### src/rtl/adc_pkg.sv
// Shared types and constants for the ADC lane training controller.
// State encoding, lane slice helpers and the eye-centre arithmetic.
package adc_pkg;

  typedef enum logic [3:0] {
    ST_IDLE,
    ST_CAL,
    ST_CALWAIT,
    ST_SETTLE,
    ST_CHECK,
    ST_SCAN,
    ST_CENTER,
    ST_SLIPCHK,
    ST_NEXT
  } state_t;

  typedef enum logic {
    PH_SCAN,
    PH_SLIP
  } phase_t;

  localparam int CAL_TIMEOUT = 1024;
  localparam int TAP_W       = 8;

  function automatic int lane_w(input int n);
    return (n > 1) ? $clog2(n) : 1;
  endfunction

  // floor((a + b) / 2) on a 9-bit sum so e = TAPMAX+1 cannot wrap
  function automatic logic [7:0] mid(
    input logic [7:0] a,
    input logic [8:0] b
  );
    logic [8:0] sum;
    sum = {1'b0, a} + b;
    return sum[8:1];
  endfunction

endpackage

### src/rtl/adc_word_check.sv
// Word stability / pattern comparator for the lane under training.
// Latches the first word on start, compares the next CHECK-1 words.
module adc_word_check
  import adc_pkg::*;
#(
  parameter int               WIDTH   = 6,
  parameter int               CHECK   = 16,
  parameter logic [WIDTH-1:0] PATTERN = '0
) (
  input  logic             clk,
  input  logic             rst,
  input  logic             start,
  input  logic [WIDTH-1:0] word,
  output logic             done,
  output logic             stable,
  output logic             match
);

  localparam logic [7:0] CNT_LAST = 8'(CHECK - 1);

  logic [WIDTH-1:0] ref_word;
  logic [7:0]       cnt;
  logic             active;

  always_ff @(posedge clk) begin
    if (rst) begin
      ref_word <= '0;
      cnt      <= '0;
      active   <= 1'b0;
      done     <= 1'b0;
      stable   <= 1'b0;
      match    <= 1'b0;
    end else begin
      done <= 1'b0;
      if (start) begin
        ref_word <= word;
        cnt      <= 8'd1;
        active   <= 1'b1;
        stable   <= 1'b1;
        match    <= (word == PATTERN);
      end else if (active) begin
        if (word != ref_word) stable <= 1'b0;
        cnt <= cnt + 8'd1;
        if (cnt == CNT_LAST) begin
          active <= 1'b0;
          done   <= 1'b1;
        end
      end
    end
  end

endmodule

### src/rtl/adc_lane_align.sv
// ADC DDR lane training: IODELAY2 calibration, tap scan, eye centring
// and ISERDES2 bitslip word alignment, one lane at a time.
module adc_lane_align
  import adc_pkg::*;
#(
  parameter int               NLANES  = 2,
  parameter int               WIDTH   = 6,
  parameter logic [WIDTH-1:0] PATTERN = 6'b111000,
  parameter int               TAPMAX  = 63,
  parameter int               SETTLE  = 8,
  parameter int               CHECK   = 16,
  parameter int               MINEYE  = 4
) (
  input  logic                    CLK,
  input  logic                    RST,
  input  logic                    START,
  input  logic [NLANES*WIDTH-1:0] DATA,
  input  logic [NLANES-1:0]       IOD_BUSY,
  output logic [NLANES-1:0]       DCAL,
  output logic [NLANES-1:0]       DRST,
  output logic [NLANES-1:0]       DCE,
  output logic [NLANES-1:0]       DINC,
  output logic [NLANES-1:0]       BS,
  output logic                    SRST,
  output logic                    BUSY,
  output logic                    DONE,
  output logic [NLANES-1:0]       LANE_OK,
  output logic [NLANES*8-1:0]     TAP
);

  localparam int LW = lane_w(NLANES);

  localparam logic [LW-1:0] LANE_LAST  = LW'(NLANES - 1);
  localparam logic [7:0]    TAP_LAST   = 8'(TAPMAX);
  localparam logic [8:0]    TAP_END    = 9'(TAPMAX + 1);
  localparam logic [8:0]    MINEYE9    = 9'(MINEYE);
  localparam logic [15:0]   SET_LAST   = 16'(SETTLE - 1);
  localparam logic [10:0]   CAL_LAST   = 11'(CAL_TIMEOUT - 1);
  localparam logic [3:0]    SLIP_LAST  = 4'(WIDTH - 1);

  state_t          state;
  phase_t          phase;
  logic [LW-1:0]   lane;
  logic [7:0]      tap;
  logic [7:0]      s_tap;
  logic [7:0]      c_tap;
  logic [8:0]      run_len;
  logic [3:0]      slips;
  logic [15:0]     scnt;
  logic [10:0]     wcnt;
  logic            seen_busy;
  logic            chk_start;

  logic [WIDTH-1:0] lane_words [NLANES];
  logic [WIDTH-1:0] word;
  logic             iod_busy;
  logic             chk_done;
  logic             chk_stable;
  logic             chk_match;
  logic [7:0]       s_nxt;
  logic [8:0]       run_nxt;
  logic [LW+2:0]    tap_base;

  for (genvar g = 0; g < NLANES; g++) begin : g_mux
    assign lane_words[g] = DATA[g*WIDTH +: WIDTH];
  end

  assign word     = lane_words[lane];
  assign iod_busy = IOD_BUSY[lane];
  assign tap_base = {lane, 3'b000};
  assign s_nxt    = (run_len == 9'd0) ? tap : s_tap;
  assign run_nxt  = run_len + 9'd1;

  adc_word_check #(
    .WIDTH  (WIDTH),
    .CHECK  (CHECK),
    .PATTERN(PATTERN)
  ) u_check (
    .clk   (CLK),
    .rst   (RST),
    .start (chk_start),
    .word  (word),
    .done  (chk_done),
    .stable(chk_stable),
    .match (chk_match)
  );

  always_ff @(posedge CLK) begin
    if (RST) begin
      state     <= ST_IDLE;
      phase     <= PH_SCAN;
      lane      <= '0;
      tap       <= '0;
      s_tap     <= '0;
      c_tap     <= '0;
      run_len   <= '0;
      slips     <= '0;
      scnt      <= '0;
      wcnt      <= '0;
      seen_busy <= 1'b0;
      chk_start <= 1'b0;
      DCAL      <= '0;
      DRST      <= '0;
      DCE       <= '0;
      DINC      <= '0;
      BS        <= '0;
      SRST      <= 1'b0;
      BUSY      <= 1'b0;
      DONE      <= 1'b0;
      LANE_OK   <= '0;
      TAP       <= '0;
    end else begin
      DCAL      <= '0;
      DRST      <= '0;
      DCE       <= '0;
      DINC      <= '0;
      BS        <= '0;
      SRST      <= 1'b0;
      chk_start <= 1'b0;
      unique case (state)
        ST_IDLE: begin
          if (START) begin
            SRST    <= 1'b1;
            DONE    <= 1'b0;
            LANE_OK <= '0;
            TAP     <= '0;
            BUSY    <= 1'b1;
            lane    <= '0;
            state   <= ST_CAL;
          end
        end
        ST_CAL: begin
          DCAL[lane] <= 1'b1;
          tap        <= '0;
          wcnt       <= '0;
          seen_busy  <= 1'b0;
          state      <= ST_CALWAIT;
        end
        ST_CALWAIT: begin
          wcnt <= wcnt + 11'd1;
          if (iod_busy) seen_busy <= 1'b1;
          if (seen_busy && !iod_busy) begin
            DRST[lane] <= 1'b1;
            tap        <= '0;
            phase      <= PH_SCAN;
            run_len    <= '0;
            s_tap      <= '0;
            scnt       <= '0;
            state      <= ST_SETTLE;
          end else if (wcnt == CAL_LAST) begin
            TAP[tap_base +: 8] <= tap;
            state              <= ST_NEXT;
          end
        end
        ST_SETTLE: begin
          if (scnt == SET_LAST) begin
            scnt      <= '0;
            chk_start <= 1'b1;
            state     <= ST_CHECK;
          end else begin
            scnt <= scnt + 16'd1;
          end
        end
        ST_CHECK: begin
          if (chk_done)
            state <= (phase == PH_SCAN) ? ST_SCAN : ST_SLIPCHK;
        end
        ST_SCAN: begin
          if (chk_stable) begin
            s_tap   <= s_nxt;
            run_len <= run_nxt;
          end else begin
            run_len <= '0;
          end
          if (!chk_stable && run_len >= MINEYE9) begin
            c_tap <= mid(s_tap, {1'b0, tap});
            scnt  <= '0;
            state <= ST_CENTER;
          end else if (tap == TAP_LAST) begin
            if (chk_stable && run_nxt >= MINEYE9) begin
              c_tap <= mid(s_nxt, TAP_END);
              scnt  <= '0;
              state <= ST_CENTER;
            end else begin
              TAP[tap_base +: 8] <= tap;
              state              <= ST_NEXT;
            end
          end else begin
            DCE[lane]  <= 1'b1;
            DINC[lane] <= 1'b1;
            tap        <= tap + 8'd1;
            scnt       <= '0;
            state      <= ST_SETTLE;
          end
        end
        ST_CENTER: begin
          if (tap == c_tap) begin
            phase <= PH_SLIP;
            slips <= '0;
            scnt  <= '0;
            state <= ST_SETTLE;
          end else begin
            // one decrement per SETTLE cycles, first one immediately
            if (scnt == 16'd0) begin
              DCE[lane] <= 1'b1;
              tap       <= tap - 8'd1;
            end
            scnt <= (scnt == SET_LAST) ? 16'd0 : scnt + 16'd1;
          end
        end
        ST_SLIPCHK: begin
          if (chk_stable && chk_match) begin
            LANE_OK[lane]      <= 1'b1;
            TAP[tap_base +: 8] <= c_tap;
            state              <= ST_NEXT;
          end else if (slips == SLIP_LAST) begin
            TAP[tap_base +: 8] <= tap;
            state              <= ST_NEXT;
          end else begin
            BS[lane] <= 1'b1;
            slips    <= slips + 4'd1;
            scnt     <= '0;
            state    <= ST_SETTLE;
          end
        end
        ST_NEXT: begin
          if (lane == LANE_LAST) begin
            DONE  <= 1'b1;
            BUSY  <= 1'b0;
            state <= ST_IDLE;
          end else begin
            lane  <= lane + 1'b1;
            state <= ST_CAL;
          end
        end
        default: state <= ST_IDLE;
      endcase
    end
  end

endmodule

### config.mk
export PLATFORM = asap7
export DESIGN_NAME = adc_lane_align
export DESIGN_NICKNAME = d
export VERILOG_FILES = /design/src/rtl/adc_pkg.sv /design/src/rtl/adc_word_check.sv /design/src/rtl/adc_lane_align.sv
export SDC_FILE = /design/constraint.sdc
export NUM_CORES = 1
export LEC_CHECK = 0
export BUFFER_PORTS_ARGS = -buffer_cell BUFx2_ASAP7_75t_R
export CAP_MARGIN = 10
export CORE_MARGIN = 1.2
export CORE_UTILIZATION = 65
export CORNER = BC
export CTS_CLUSTER_SIZE = 16
export DETAILED_ROUTE_END_ITERATION = 8
export PLACE_DENSITY = 0.92
export SKIP_LAST_GASP = 1
export SYNTH_ARGS = -nofsm -noshare
export SYNTH_HDL_FRONTEND = slang
export SYNTH_HIERARCHICAL = 1
export SYNTH_MINIMUM_KEEP_SIZE = 0
export SYNTH_SLANG_ARGS = --single-unit
### constraint.sdc
# times in ps, capacitances in fF
create_clock -name CLK -period 820 [get_ports CLK]
set_input_delay 41 -clock CLK [delete_from_list [all_inputs] [get_ports CLK]]
set_output_delay 41 -clock CLK [all_outputs]
set_load 0.5 [all_outputs]
==> results of run 1 <==
[cells in the final DEF (no fill, tap or decap), types with 3 or more instances in the layout]
| master | Yosys | layout |
|---|---|---|
| DFFHQNx1 | 121 | 121 |
| INVx1 | 116 | 116 |
| AO21x1 | 64 | 64 |
| NAND2x1 | 56 | 56 |
| OA21x2 | 51 | 51 |
| BUFx2 | 51 | 50 |
| AND2x2 | 46 | 46 |
| OA211x2 | 45 | 45 |
| OR3x1 | 36 | 36 |
| NOR2x1 | 30 | 30 |
| AND3x1 | 28 | 28 |
| AOI21x1 | 27 | 27 |
| AND4x1 | 26 | 26 |
| OAI21x1 | 21 | 21 |
| OR2x2 | 19 | 19 |
| AO22x1 | 18 | 18 |
| XNOR2x2 | 18 | 18 |
| OR4x1 | 17 | 17 |
| BUFx10 | 0 | 16 |
| AO32x1 | 14 | 14 |
| XOR2x2 | 10 | 10 |
| AND5x1 | 10 | 10 |
| OAI22x1 | 10 | 10 |
| OA31x2 | 9 | 9 |
| AOI211x1 | 9 | 9 |
| OR5x1 | 8 | 8 |
| INVx3 | 1 | 5 |
| AO221x1 | 5 | 5 |
| OA22x2 | 4 | 4 |
| BUFx24 | 0 | 4 |
| OR3x4 | 3 | 3 |
| NAND3x1 | 3 | 3 |
| MAJx2 | 3 | 3 |
| OR4x2 | 3 | 3 |
| FAx1 | 3 | 3 |
[synthesized netlist by cell type, types with 4 or more instances]
master	instances
OAI22x1	10
OA22x2	4
AO22x1	18
AND3x1	28
OAI21x1	21
OA21x2	51
OA31x2	9
AO21x1	64
NAND2x1	56
BUFx3	6
AO221x1	5
AND2x2	46
AOI211x1	9
OA211x2	45
OR2x2	19
XNOR2x2	18
XOR2x2	10
AND4x1	26
BUFx2	51
AND5x1	10
AOI21x1	27
INVx1	116
AO32x1	14
DFFHQNx1	121
OR5x1	8
OR3x1	36
OR4x1	17
NOR2x1	30
BUFx4f	4
[cell families (layout without fill, tap and decap cells)]
kind of cell | count (synthesis) | in the layout | synth area share
compound gates | 287 | 287 | 0.302
xor+xnor | 28 | 28 | 0.0399
fa+ha+maj | 6 | 6 | 0.00895
buf+inv | 183 | 199 | 0.0928
flops | 121 | 121 | 0.314
simple gates | 291 | 291 | 0.242
[registers in the layout (all words and copies together), names as in the netlist, 2 cells and up]
signal,count
BS,2
TAP,16
state,4
s_tap,8
run_len,9
DINC,2
DCE,2
wcnt,11
u_check/cnt,8
slips,4
DRST,2
LANE_OK,2
c_tap,8
DCAL,2
u_check/ref_word,6
scnt,16
tap,8
[per-stage QoR]
step | hold slack, ps | setup WS [ps] | power, uW
after floorplan | 35.7 | 508 | 645
after global placement | 38.2 | 458 | 666
after detailed placement | 38.0 | 451 | 670
after CTS | 12.4 | 451 | 963
after global routing | 10.9 | 431 | 990
final | 13.7 | 446 | 966
[worst max-delay path, stage by stage (launching register included)]
cell and delay, ps:
DFFHQNx1 81, INVx2 28, OR4x1 54, INVx4 27, FAx1 26, INVx1 22
FAx1 28, INVx1 12, AND4x1 31, AOI21x1 14, OA21x2 20, AOI211x1 10
[routing by layer]
| layer | routed length, um | GRT usage |
|---|---|---|
| M2 | 765 | 0.247 |
| M3 | 1110 | 0.224 |
| M4 | 248 | 0.0304 |
| M5 | 60 | 0.0272 |
| M6 | 0 | 0 |
| M7 | 0 | 0 |
[worst min-delay path by stage]
stage                         startpoint              to  slack (ps)  depth (start not counted)
after floorplan                      RST  u_check/active          36                          1
after global placement    u_check/cnt[6]  u_check/cnt[6]          38                          1
after detailed placement  u_check/cnt[6]  u_check/cnt[6]          38                          1
after CTS                          START            SRST          12                          3
after global routing               START            SRST          11                          3
final                              START            SRST          14                          3
[power groups by stage]
stage | registers (uW) | clock network [uW] | logic (uW)
2_1_floorplan | 296 | 0 | 350
3_3_place_gp | 318 | 0 | 348
3_5_place_dp | 319 | 0 | 351
4_1_cts | 312 | 297 | 353
5_1_grt | 314 | 306 | 370
6_report | 313 | 297 | 356
[layout make-up]
class	instances	area, um2	share of cell area
multi-input cells	612	66.7	0.557
flip-flops and latches	121	35.3	0.295
clock buffers	25	5.57	0.0465
inverters	119	5.29	0.0442
repair buffers	49	3.60	0.0301
well taps	96	2.80	0.0234
clock inverters	6	0.510	0.00426
==> results.rst, run 1 <==
.. list-table::
   :header-rows: 1

   * - Metric
     - Value
   * - Status
     - finished, final reports clean
   * - Die boundary height
     - around 16 um
   * - Worst reg2reg startpoint
     - state[1]
   * - TritonCTS clock tree
     - built
   * - Post-Syn Area
     - 112 um2
   * - Clock-pin slew on the worst setup and hold paths
     - around 11 ps
   * - Logic gate share of total power
     - 0.369
   * - Total wirelength of the detailed-routed design
     - 2180 um
   * - Max-slew violation total from the final report
     - 0
   * - Detailed-route vias per instance
     - 8.21
   * - Number of iterations in the first detailed-routing pass
     - 4
   * - Resized cells post-CTS
     - 0
   * - Post-layout min period
     - 374 ps
   * - Startpoint type of the worst setup path
     - flop
   * - Number of rows in the core area
     - 48
   * - Final sum of negative setup slack
     - 0 ps
   * - Worst Path Arrival
     - 421 ps
   * - Switching power summed over all nets
     - between 300 and 400 uW
   * - Clock sinks
     - around 120
   * - Routed WL per cell
     - between 2 and 2.5 um
   * - Avg Cell Area, Syn
     - roughly 0.12 um2
   * - Portion of total power attributed to sequential cells
     - 0.324
   * - Critical path fanouts, max
     - 19
   * - Last element of the critical path
     - tap[7]
   * - Start point of the critical path
     - state[1]
   * - Clock Skew
     - between 4 and 5 ps
   * - Deepest clock path buffer count
     - 2
   * - Number of instances in the placed design
     - around 1000
   * - Ratio of total power to cell area
     - roughly 8100 nW/um2
   * - Clock Root Buffer
     - BUFx4
   * - Std-Cell Core Area
     - about 170 um2
   * - Utilization of the core after routing
     - 0.707
   * - Highest achievable clock rate
     - between 2000 and 3000 MHz
   * - Number of non-filler instances in the completed layout
     - ~1000
   * - All-layer global routing usage
     - 0.109
   * - Pin count of the biggest net entering global routing
     - between 40 and 50
   * - Area share of the largest cell type after synthesis
     - 0.314
   * - Effective utilization at floorplan
     - 0.664
   * - Worst Reg-to-Reg Cells
     - 11
   * - Post-synthesis net count
     - between 900 and 1000
   * - H-tree level count
     - 4
   * - Worst reg-to-reg setup slack
     - 446 ps
   * - Post-route ant nets
     - 0
   * - Clock network fraction of total power
     - 0.307
   * - Area overhead of the layout relative to synthesis
     - 6.52%
   * - Final nets
     - 940
   * - Cell accounting for the most synthesized area
     - DFFHQNx1
   * - Global-route wire length before repair
     - 3520 um
   * - Internal
     - 649 uW
   * - R2R Path End
     - tap[7]
   * - Proportion of layout cells with a drive suffix above 1
     - 0.329
   * - Synthesized netlist cell count
     - 916
   * - Share of flip-flops with an asynchronous set or reset after synthesis
     - 0
   * - Sequential-to-total area share from yosys stat
     - 0.314
   * - Fraction of power spent switching nets
     - 0.327
   * - Final-layout fill cell count
     - between 700 and 800
   * - Via Count
     - ~8400
   * - Drt initial violations
     - 273
   * - CP Class
     - flop to flop
   * - # diodes
     - 0
   * - Number of distinct library cells after synthesis
     - 50
   * - Clock latency reported for the late side of the worst-skew pair
     - 63 ps
   * - Unrepaired setup endpoints after global routing
     - false
   * - IO Port Bufs
     - 47
   * - Number of global-route vias before repair
     - 7484
   * - I/O Pins
     - 48
   * - Post-Layout Inst Area
     - 120 um2
   * - Synth warn
     - 33
   * - HPWL after DPL
     - 1510 um
   * - Cts hold-fix bufs
     - 0
   * - Crit end category
     - flop
   * - GRT Residual Overflow
     - 0
   * - Actual slew at the worst max-slew pin
     - approximately 210 ps
   * - Register bit total from synthesis
     - 121
   * - Max IR drop VDD
     - about 3.3 mV
   * - Static leakage
     - roughly 0.079 uW
   * - Die Area
     - 242 um2
   * - Slew margin rel.
     - 0.342
   * - Post CTS Setup Buffer Count
     - 0
   * - Predominant post-synthesis flop cell
     - DFFHQNx1
   * - Class of the most critical hold timing path
     - primary input to flop
   * - Number of buffers inserted during clock tree synthesis
     - 17
   * - Setup violations, final
     - 0
   * - Cell types with the largest area share after synthesis
     - DFFHQNx1, AO21x1, OA211x2, OA21x2, INVx1
   * - Horizontal extent of the die
     - ~16 um
   * - GPL Wtd Cong
     - roughly 0.57
   * - Number of hold violations in the final report
     - 0
   * - Post-place instance area
     - approximately 110 um2
   * - DRC violation count after routing
     - 0
   * - Count of maximum capacitance violations
     - 0
   * - Data required time at the worst endpoint
     - approximately 870 ps
   * - Post-route fraction of the period consumed by the critical path
     - 0.457
Power figures use the tool's default switching activity.
==> run 2, diff against run 1 <==
--- a/config.mk
+++ b/config.mk
@@ -8,11 +8,11 @@
 export BUFFER_PORTS_ARGS = -buffer_cell BUFx2_ASAP7_75t_R
 export CAP_MARGIN = 10
 export CORE_MARGIN = 1.2
-export CORE_UTILIZATION = 65
+export CORE_UTILIZATION = 62
 export CORNER = BC
 export CTS_CLUSTER_SIZE = 16
 export DETAILED_ROUTE_END_ITERATION = 8
-export PLACE_DENSITY = 0.92
+export PLACE_DENSITY = 0.89
 export SKIP_LAST_GASP = 1
 export SYNTH_ARGS = -nofsm -noshare
 export SYNTH_HDL_FRONTEND = slang
==> constraint.sdc (replaced) <==
# times in ps, capacitances in fF
create_clock -name CLK -period 395 [get_ports CLK]
set_input_delay 19.75 -clock CLK [delete_from_list [all_inputs] [get_ports CLK]]
set_output_delay 19.75 -clock CLK [all_outputs]
set_load 0.5 [all_outputs]
==> run 2 against run 1 <==
  * Via count shrank 0.39%
  * Total power rose by 110%
  * Clock skew fell by 0.94 ps
  * Critical endpoint unchanged
==> results.rst, run 2 (synthesized netlist as in run 1, its figures left out) <==
.. list-table::
   :header-rows: 1

   * - Metric
     - Value
   * - Worst path slowest cell
     - DFFHQNx1
   * - Proportion of layout cells with a drive suffix above 1
     - 0.341 (+0.0120)
   * - Unrepaired setup endpoints after global routing
     - false
   * - GPL Wtd Cong
     - 0.576 (+0.84%)
   * - Detailed-route vias per instance
     - 8.03 (-2.2%)
   * - Clock sinks
     - 121 (unchanged)
   * - Chain of cells forming the critical path
     - OR4x1, INVx4, FAx1, INVx1, FAx1, INVx1, AND4x1, AOI21x1, OA21x2, AOI211x1
   * - Clock Root Buffer
     - BUFx4
   * - Number of non-filler instances in the completed layout
     - 1047 (+1.8%)
   * - Clock-pin slew on the worst setup and hold paths
     - 11 ps (about the same)
   * - Max-slew violation total from the final report
     - 0 (unchanged)
   * - Std-Cell Core Area
     - 177 um2 (+4.6%)
   * - Post-route ant nets
     - 0 (unchanged)
   * - Number of buffers inserted during clock tree synthesis
     - 17 (unchanged)
   * - Effective utilization at floorplan
     - 0.635 (-0.0293)
   * - Post-Layout Inst Area
     - 121 um2 (+1.2%)
   * - Clock latency reported for the late side of the worst-skew pair
     - 62 ps (about the same)
   * - Actual slew at the worst max-slew pin
     - 153 ps (-57.0 ps)
   * - Routed WL per cell
     - 2.06 um (-2.8%)
   * - Die Area
     - 252 um2 (+4.1%)
   * - Final sum of negative setup slack
     - 0 ps (unchanged)
   * - Horizontal extent of the die
     - 15.9 um (+2.0%)
   * - Worst Path Arrival
     - 380 ps (-41 ps)
   * - Class of the most critical hold timing path
     - primary input to flop
   * - Worst hold start
     - START
   * - Number of hold violations in the final report
     - 0 (unchanged)
   * - Final nets
     - 957 (+1.8%)
   * - TritonCTS clock tree
     - built
   * - Drt initial violations
     - 312 (+14%)
   * - Data required time at the worst endpoint
     - 441 ps (-426 ps)
   * - Area overhead of the layout relative to synthesis
     - 7.77%
   * - Number of rows in the core area
     - 49 (+2.1%)
   * - Registers with the highest flip-flop counts
     - TAP x16, scnt x16, wcnt x11
   * - I/O Pins
     - 48 (unchanged)
   * - Static leakage
     - 0.0805 uW (+1.7%)
   * - Pin count of the biggest net entering global routing
     - 72 (+64%)
   * - # diodes
     - 0 (unchanged)
   * - Setup violations, final
     - 0 (unchanged)
   * - Post-route fraction of the period consumed by the critical path
     - 0.845 (+0.389)
   * - Final-layout worst hold slack
     - 5.03 ps (-8.70 ps)
   * - Clock Skew
     - 3.88 ps (-0.941 ps)
   * - Number of instances in the placed design
     - 1007 (+1.0%)
   * - Critical path fanouts, max
     - 16 (-3)
   * - Highest achievable clock rate
     - 2990 MHz (+12%)
   * - Startpoint type of the worst setup path
     - flop
   * - Post CTS Setup Buffer Count
     - 0 (unchanged)
   * - Ratio of total power to cell area
     - 16600 nW/um2 (+110%)
   * - DRC violation count after routing
     - 0 (unchanged)
   * - Status
     - finished, final reports clean
   * - Start point of the critical path
     - state[0]
   * - Most frequent cells in the layout
     - DFFHQNx1, INVx1, AO21x1
   * - Global-route wire length before repair
     - 3540 um (+0.45%)
   * - CP Class
     - flop to flop
   * - IO Port Bufs
     - 47 (unchanged)
   * - H-tree level count
     - 4 (unchanged)
   * - Worst reg2reg startpoint
     - state[0]
   * - Highest cell delay on the worst timing path
     - 64 ps (-17 ps)
   * - Die boundary height
     - 15.9 um (+2.0%)
   * - Post-layout min period
     - 334 ps (-40.4 ps)
   * - Slew margin rel.
     - 0.520 (+0.178)
   * - Via Count
     - 8408 (-0.39%)
   * - Number of iterations in the first detailed-routing pass
     - 4 (unchanged)
   * - Count of maximum capacitance violations
     - 0 (unchanged)
   * - Post-place instance area
     - 114 um2 (+0.67%)
   * - HPWL after DPL
     - 1460 um (-2.9%)
   * - Total wirelength of the detailed-routed design
     - 2160 um (-0.96%)
   * - Commonest non-fill, non-tap cell in the layout
     - DFFHQNx1
   * - Number of global-route vias before repair
     - 7717 (+3.1%)
   * - All-layer global routing usage
     - 0.106 (-0.00278)
   * - GRT Residual Overflow
     - 0 (unchanged)
   * - Deepest clock path buffer count
     - 2 (unchanged)
   * - Crit end category
     - flop
   * - Max IR drop VDD
     - 6.34 mV (+94%)
-- run 2: final timing paths --
check	end	slack (ps)	cells after the start
hold / removal	SRST	5	4
hold reg to reg	u_check/cnt[6]	39	1
setup reg to reg	tap[7]	61	10
setup / recovery	tap[7]	61	10
-- run 2: worst max-delay path: cells and delay by family (launching register included) --
kind | cells | cell delay (ps)
and+or+nand+nor | 2 | 87
AOI/OAI and AO/OA | 3 | 44
buffers and inverters | 3 | 63
DFF | 1 | 64
adders and majority gates | 2 | 55
-- run 2: repair_timing --
item	in CTS	in global routing
hold buffers	9	0
endpoints found under the hold margin	8	0
endpoints found under the setup margin	0	0
gates resized for setup	0	0
-- run 2: where the power goes --
group | total [uW] | switching (uW) | leakage [uW] | internal, uW
clock network | 616 | 208 | 0.00575 | 408
logic | 776 | 398 | 0.0549 | 378
registers | 619 | 52.7 | 0.0198 | 566
-- run 2: area by class of cell --
class,instances,area [um2]
Timing Repair Buffer,66,4.96
Clock buffer,26,5.60
Clock inverter,5,0.467
Tap cell,98,2.86
Sequential cell,121,35.3
Inverter,119,5.29
Multi-Input combinational cell,612,66.7
Fill cell,832,56.0
-- run 2: layer usage --
layer | share of wire | up-vias | GRT usage | wire length (um)
M7 | 0 | - | 0 | 0
M6 | 0 | 0 | 0 | 0
M5 | 0.024 | 0 | 0.0274 | 52
M4 | 0.10 | 60 | 0.0259 | 217
M3 | 0.50 | 512 | 0.219 | 1070
M2 | 0.38 | 4560 | 0.244 | 820
M1 | - | 3276 | - | -
-- run 2: stage by stage --
step	setup slack, ps	utilization	total power [uW]
3_3_place_gp	76.6	0.646	1390
3_5_place_dp	72.3	0.646	1400
6_report	61.1	0.684	2010
2_1_floorplan	82.7	-	1340
4_1_cts	65.7	0.684	2010
5_1_grt	53.1	0.684	2060
==> run 3, diff against run 2 <==
--- a/config.mk
+++ b/config.mk
@@ -8,11 +8,11 @@
 export BUFFER_PORTS_ARGS = -buffer_cell BUFx2_ASAP7_75t_R
 export CAP_MARGIN = 10
 export CORE_MARGIN = 1.2
-export CORE_UTILIZATION = 62
+export CORE_UTILIZATION = 56
 export CORNER = BC
 export CTS_CLUSTER_SIZE = 16
 export DETAILED_ROUTE_END_ITERATION = 8
-export PLACE_DENSITY = 0.89
+export PLACE_DENSITY = 0.85
 export SKIP_LAST_GASP = 1
 export SYNTH_ARGS = -nofsm -noshare
 export SYNTH_HDL_FRONTEND = slang
==> constraint.sdc (replaced) <==
# times in ps, capacitances in fF
create_clock -name CLK -period 280 [get_ports CLK]
set_input_delay 14 -clock CLK [delete_from_list [all_inputs] [get_ports CLK]]
set_output_delay 14 -clock CLK [all_outputs]
set_load 0.5 [all_outputs]
==> run 3 against run 2 <==
  * Die area grew 9.1%
  * Sequential share of layout area shrank 0.57 points
  * Critical path depth grew 1
  * Highest routed layer unchanged
  * Flip-flop and latch count is the same
  * Register-to-register slack lost 51 ps
==> results.rst, run 3 (synthesized netlist as in run 1, its figures left out) <==
.. list-table::
   :header-rows: 1

   * - Metric
     - Value
   * - Status
     - finished, final reports clean
   * - Chain of cells forming the critical path
     - INVx5, OR4x1, INVx6, FAx1, INVx1, FAx1, BUFx3, AND5x1, AOI21x1, OA21x2, AOI211x1
   * - Wl on M2
     - 844 um (+2.9%)
   * - Horizontal extent of the die
     - 16.6 um (+4.4%)
   * - Class of the most critical hold timing path
     - primary input to flop
   * - Number of rows in the core area
     - 51 (+4.1%)
   * - Post-route fraction of the period consumed by the critical path
     - 0.966 (+0.120)
   * - Highest cell delay on the worst timing path
     - 47 ps (-18 ps)
   * - Worst path slowest cell
     - DFFHQNx1
   * - Actual slew at the worst max-slew pin
     - 139 ps (-14.6 ps)
   * - DRC violation count after routing
     - 0 (unchanged)
   * - Final-layout worst hold slack
     - 3.39 ps (-1.64 ps)
   * - Via Count
     - 8497 (+1.1%)
   * - Post-layout min period
     - 270 ps (-63.5 ps)
   * - All-layer global routing usage
     - 0.0949 (-0.0114)
   * - Max IR drop VDD
     - 9.76 mV (+54%)
   * - Routed length on M3
     - 1100 um (+2.6%)
   * - Number of cells on the critical path
     - 11 (+1)
   * - Slew margin rel.
     - 0.566 (+0.0455)
   * - Number of iterations in the first detailed-routing pass
     - 5 (+1)
   * - Number of buffers inserted during clock tree synthesis
     - 17 (unchanged)
   * - Registers with the highest flip-flop counts
     - TAP x16, scnt x16, wcnt x11
   * - Unrepaired setup endpoints after global routing
     - false
   * - Worst reg2reg startpoint
     - state[1]
   * - Setup violations, final
     - 0 (unchanged)
   * - Number of instances in the placed design
     - 1030 (+2.3%)
   * - Total wirelength of the detailed-routed design
     - 2200 um (+1.8%)
   * - M4 WL
     - 204 um (-6.0%)
   * - Ratio of total power to cell area
     - 22800 nW/um2 (+37%)
   * - Area overhead of the layout relative to synthesis
     - 9.91%
   * - Bufs and invs on worst path
     - 4 (+1)
   * - Final sum of negative setup slack
     - 0 ps (unchanged)
   * - Proportion of layout cells with a drive suffix above 1
     - 0.358 (+0.0169)
   * - Routed WL per cell
     - 2.04 um (-0.94%)
   * - Global-route wire length before repair
     - 3540 um (-0.14%)
   * - Overall power
     - 2820 uW (+40%)
   * - Final setup margin
     - 9.56 ps (-51.5 ps)
   * - Detailed-route vias per instance
     - 7.90 (-1.7%)
   * - Worst Path Arrival
     - 317 ps (-63 ps)
   * - Final nets
     - 981 (+2.5%)
   * - Number of non-filler instances in the completed layout
     - 1076 (+2.8%)
   * - GPL Wtd Cong
     - 0.568 (-1.4%)
   * - IO Port Bufs
     - 47 (unchanged)
   * - Data required time at the worst endpoint
     - 326 ps (-115 ps)
   * - I/O Pins
     - 48 (unchanged)
   * - R2R Path End
     - tap[7]
   * - Max-slew violation total from the final report
     - 0 (unchanged)
   * - Pin count of the biggest net entering global routing
     - 41 (-43%)
   * - Critical path fanouts, max
     - 8 (-8)
   * - Last element of the critical path
     - tap[7]
   * - Start point of the critical path
     - state[1]
   * - Die Area
     - 275 um2 (+9.1%)
   * - HPWL after DPL
     - 1540 um (+5.3%)
   * - Worst reg-to-reg setup slack
     - 10 ps (-51 ps)
   * - Post CTS Setup Buffer Count
     - 0 (unchanged)
   * - Number of global-route vias before repair
     - 7517 (-2.6%)
   * - Count of maximum capacitance violations
     - 0 (unchanged)
   * - Highest achievable clock rate
     - 3700 MHz (+23%)
   * - Cts hold-fix bufs
     - 14 (+5)
   * - Worst hold start
     - IOD_BUSY[0]
   * - CP Class
     - flop to flop
   * - Effective utilization at floorplan
     - 0.579 (-0.0553)
   * - Die boundary height
     - 16.6 um (+4.4%)
   * - Cell repeated most along the worst path
     - FAx1
   * - Clock Root Buffer
     - BUFx4
   * - Static leakage
     - 0.0829 uW (+3.0%)
   * - Number of hold violations in the final report
     - 0 (unchanged)
   * - Clock sinks
     - 121 (unchanged)
   * - Clock-pin slew on the worst setup and hold paths
     - 12 ps (about the same)
   * - Drt initial violations
     - 240 (-23%)
   * - Worst Reg-to-Reg Cells
     - 11 (+1)
   * - H-tree level count
     - 4 (unchanged)
   * - TritonCTS clock tree
     - built
   * - Commonest non-fill, non-tap cell in the layout
     - DFFHQNx1
   * - Post-route ant nets
     - 0 (unchanged)
   * - Top cell family by delay on the critical path
     - buffers and inverters
   * - Clock Skew
     - 3.59 ps (-0.291 ps)
   * - Clock latency reported for the late side of the worst-skew pair
     - 62 ps (about the same)
   * - # diodes
     - 0 (unchanged)
   * - Crit end category
     - flop
   * - GRT Residual Overflow
     - 0 (unchanged)
   * - Startpoint type of the worst setup path
     - flop
   * - Setup slack after placement
     - 18.8 ps (-53.5 ps)
   * - Std-Cell Core Area
     - 194 um2 (+9.5%)
   * - Most frequent cells in the layout
     - DFFHQNx1, INVx1, AO21x1
   * - Deepest clock path buffer count
     - 2 (unchanged)
   * - Resized cells post-CTS
     - 0 (unchanged)
run 3: cell types whose count changed in the layout (fill, tap and decap cells not counted), sizes merged:
cell / before / now
BUF: 92 / 113
CKINVDC: 0 / 2
INV: 124 / 126
run 3: layout make-up:
| type | instances | area [um2] |
|---|---|---|
| repair buffers | 90 | 7.04 |
| well taps | 102 | 2.97 |
| flip-flops and latches | 121 | 35.3 |
| multi-input cells | 612 | 66.7 |
| clock inverters | 9 | 1.25 |
| clock buffers | 23 | 4.94 |
| inverters | 119 | 5.37 |
| fillers | 931 | 70.5 |
run 3: worst min-delay path by stage:
stage	end	depth (start not counted)
detailed placement	u_check/active	2
global route	seen_busy	6
CTS	seen_busy	6
floorplan	u_check/active	1
global placement	u_check/active	2
finish	seen_busy	6
run 3: metal layers:
metal  part of all wire  track usage
M7                    0            0
M6                    0            0
M5                0.024       0.0284
M4                0.093       0.0193
M3                 0.50        0.190
M2                 0.38        0.223
run 3: per-stage QoR:
stage,util,cell area [um2]
after global routing,0.637,124
final,0.637,124
after detailed placement,0.600,116
after CTS,0.637,124
after floorplan,-,113
after global placement,0.600,116
run 3: power by group:
part	internal, uW	switching [uW]	leakage (uW)
sequential	798	56.5	0.0198
combinational	551	584	0.0577
clock	518	308	0.00540
total	1870	949	0.0829
run 3: worst min-delay path: cells and delay by family:
| kind | cells | cell delay (ps) |
|---|---|---|
| buffers and inverters | 2 | 23 |
| AND/OR/NAND/NOR | 2 | 20 |
| AO/OA/AOI/OAI | 2 | 19 |
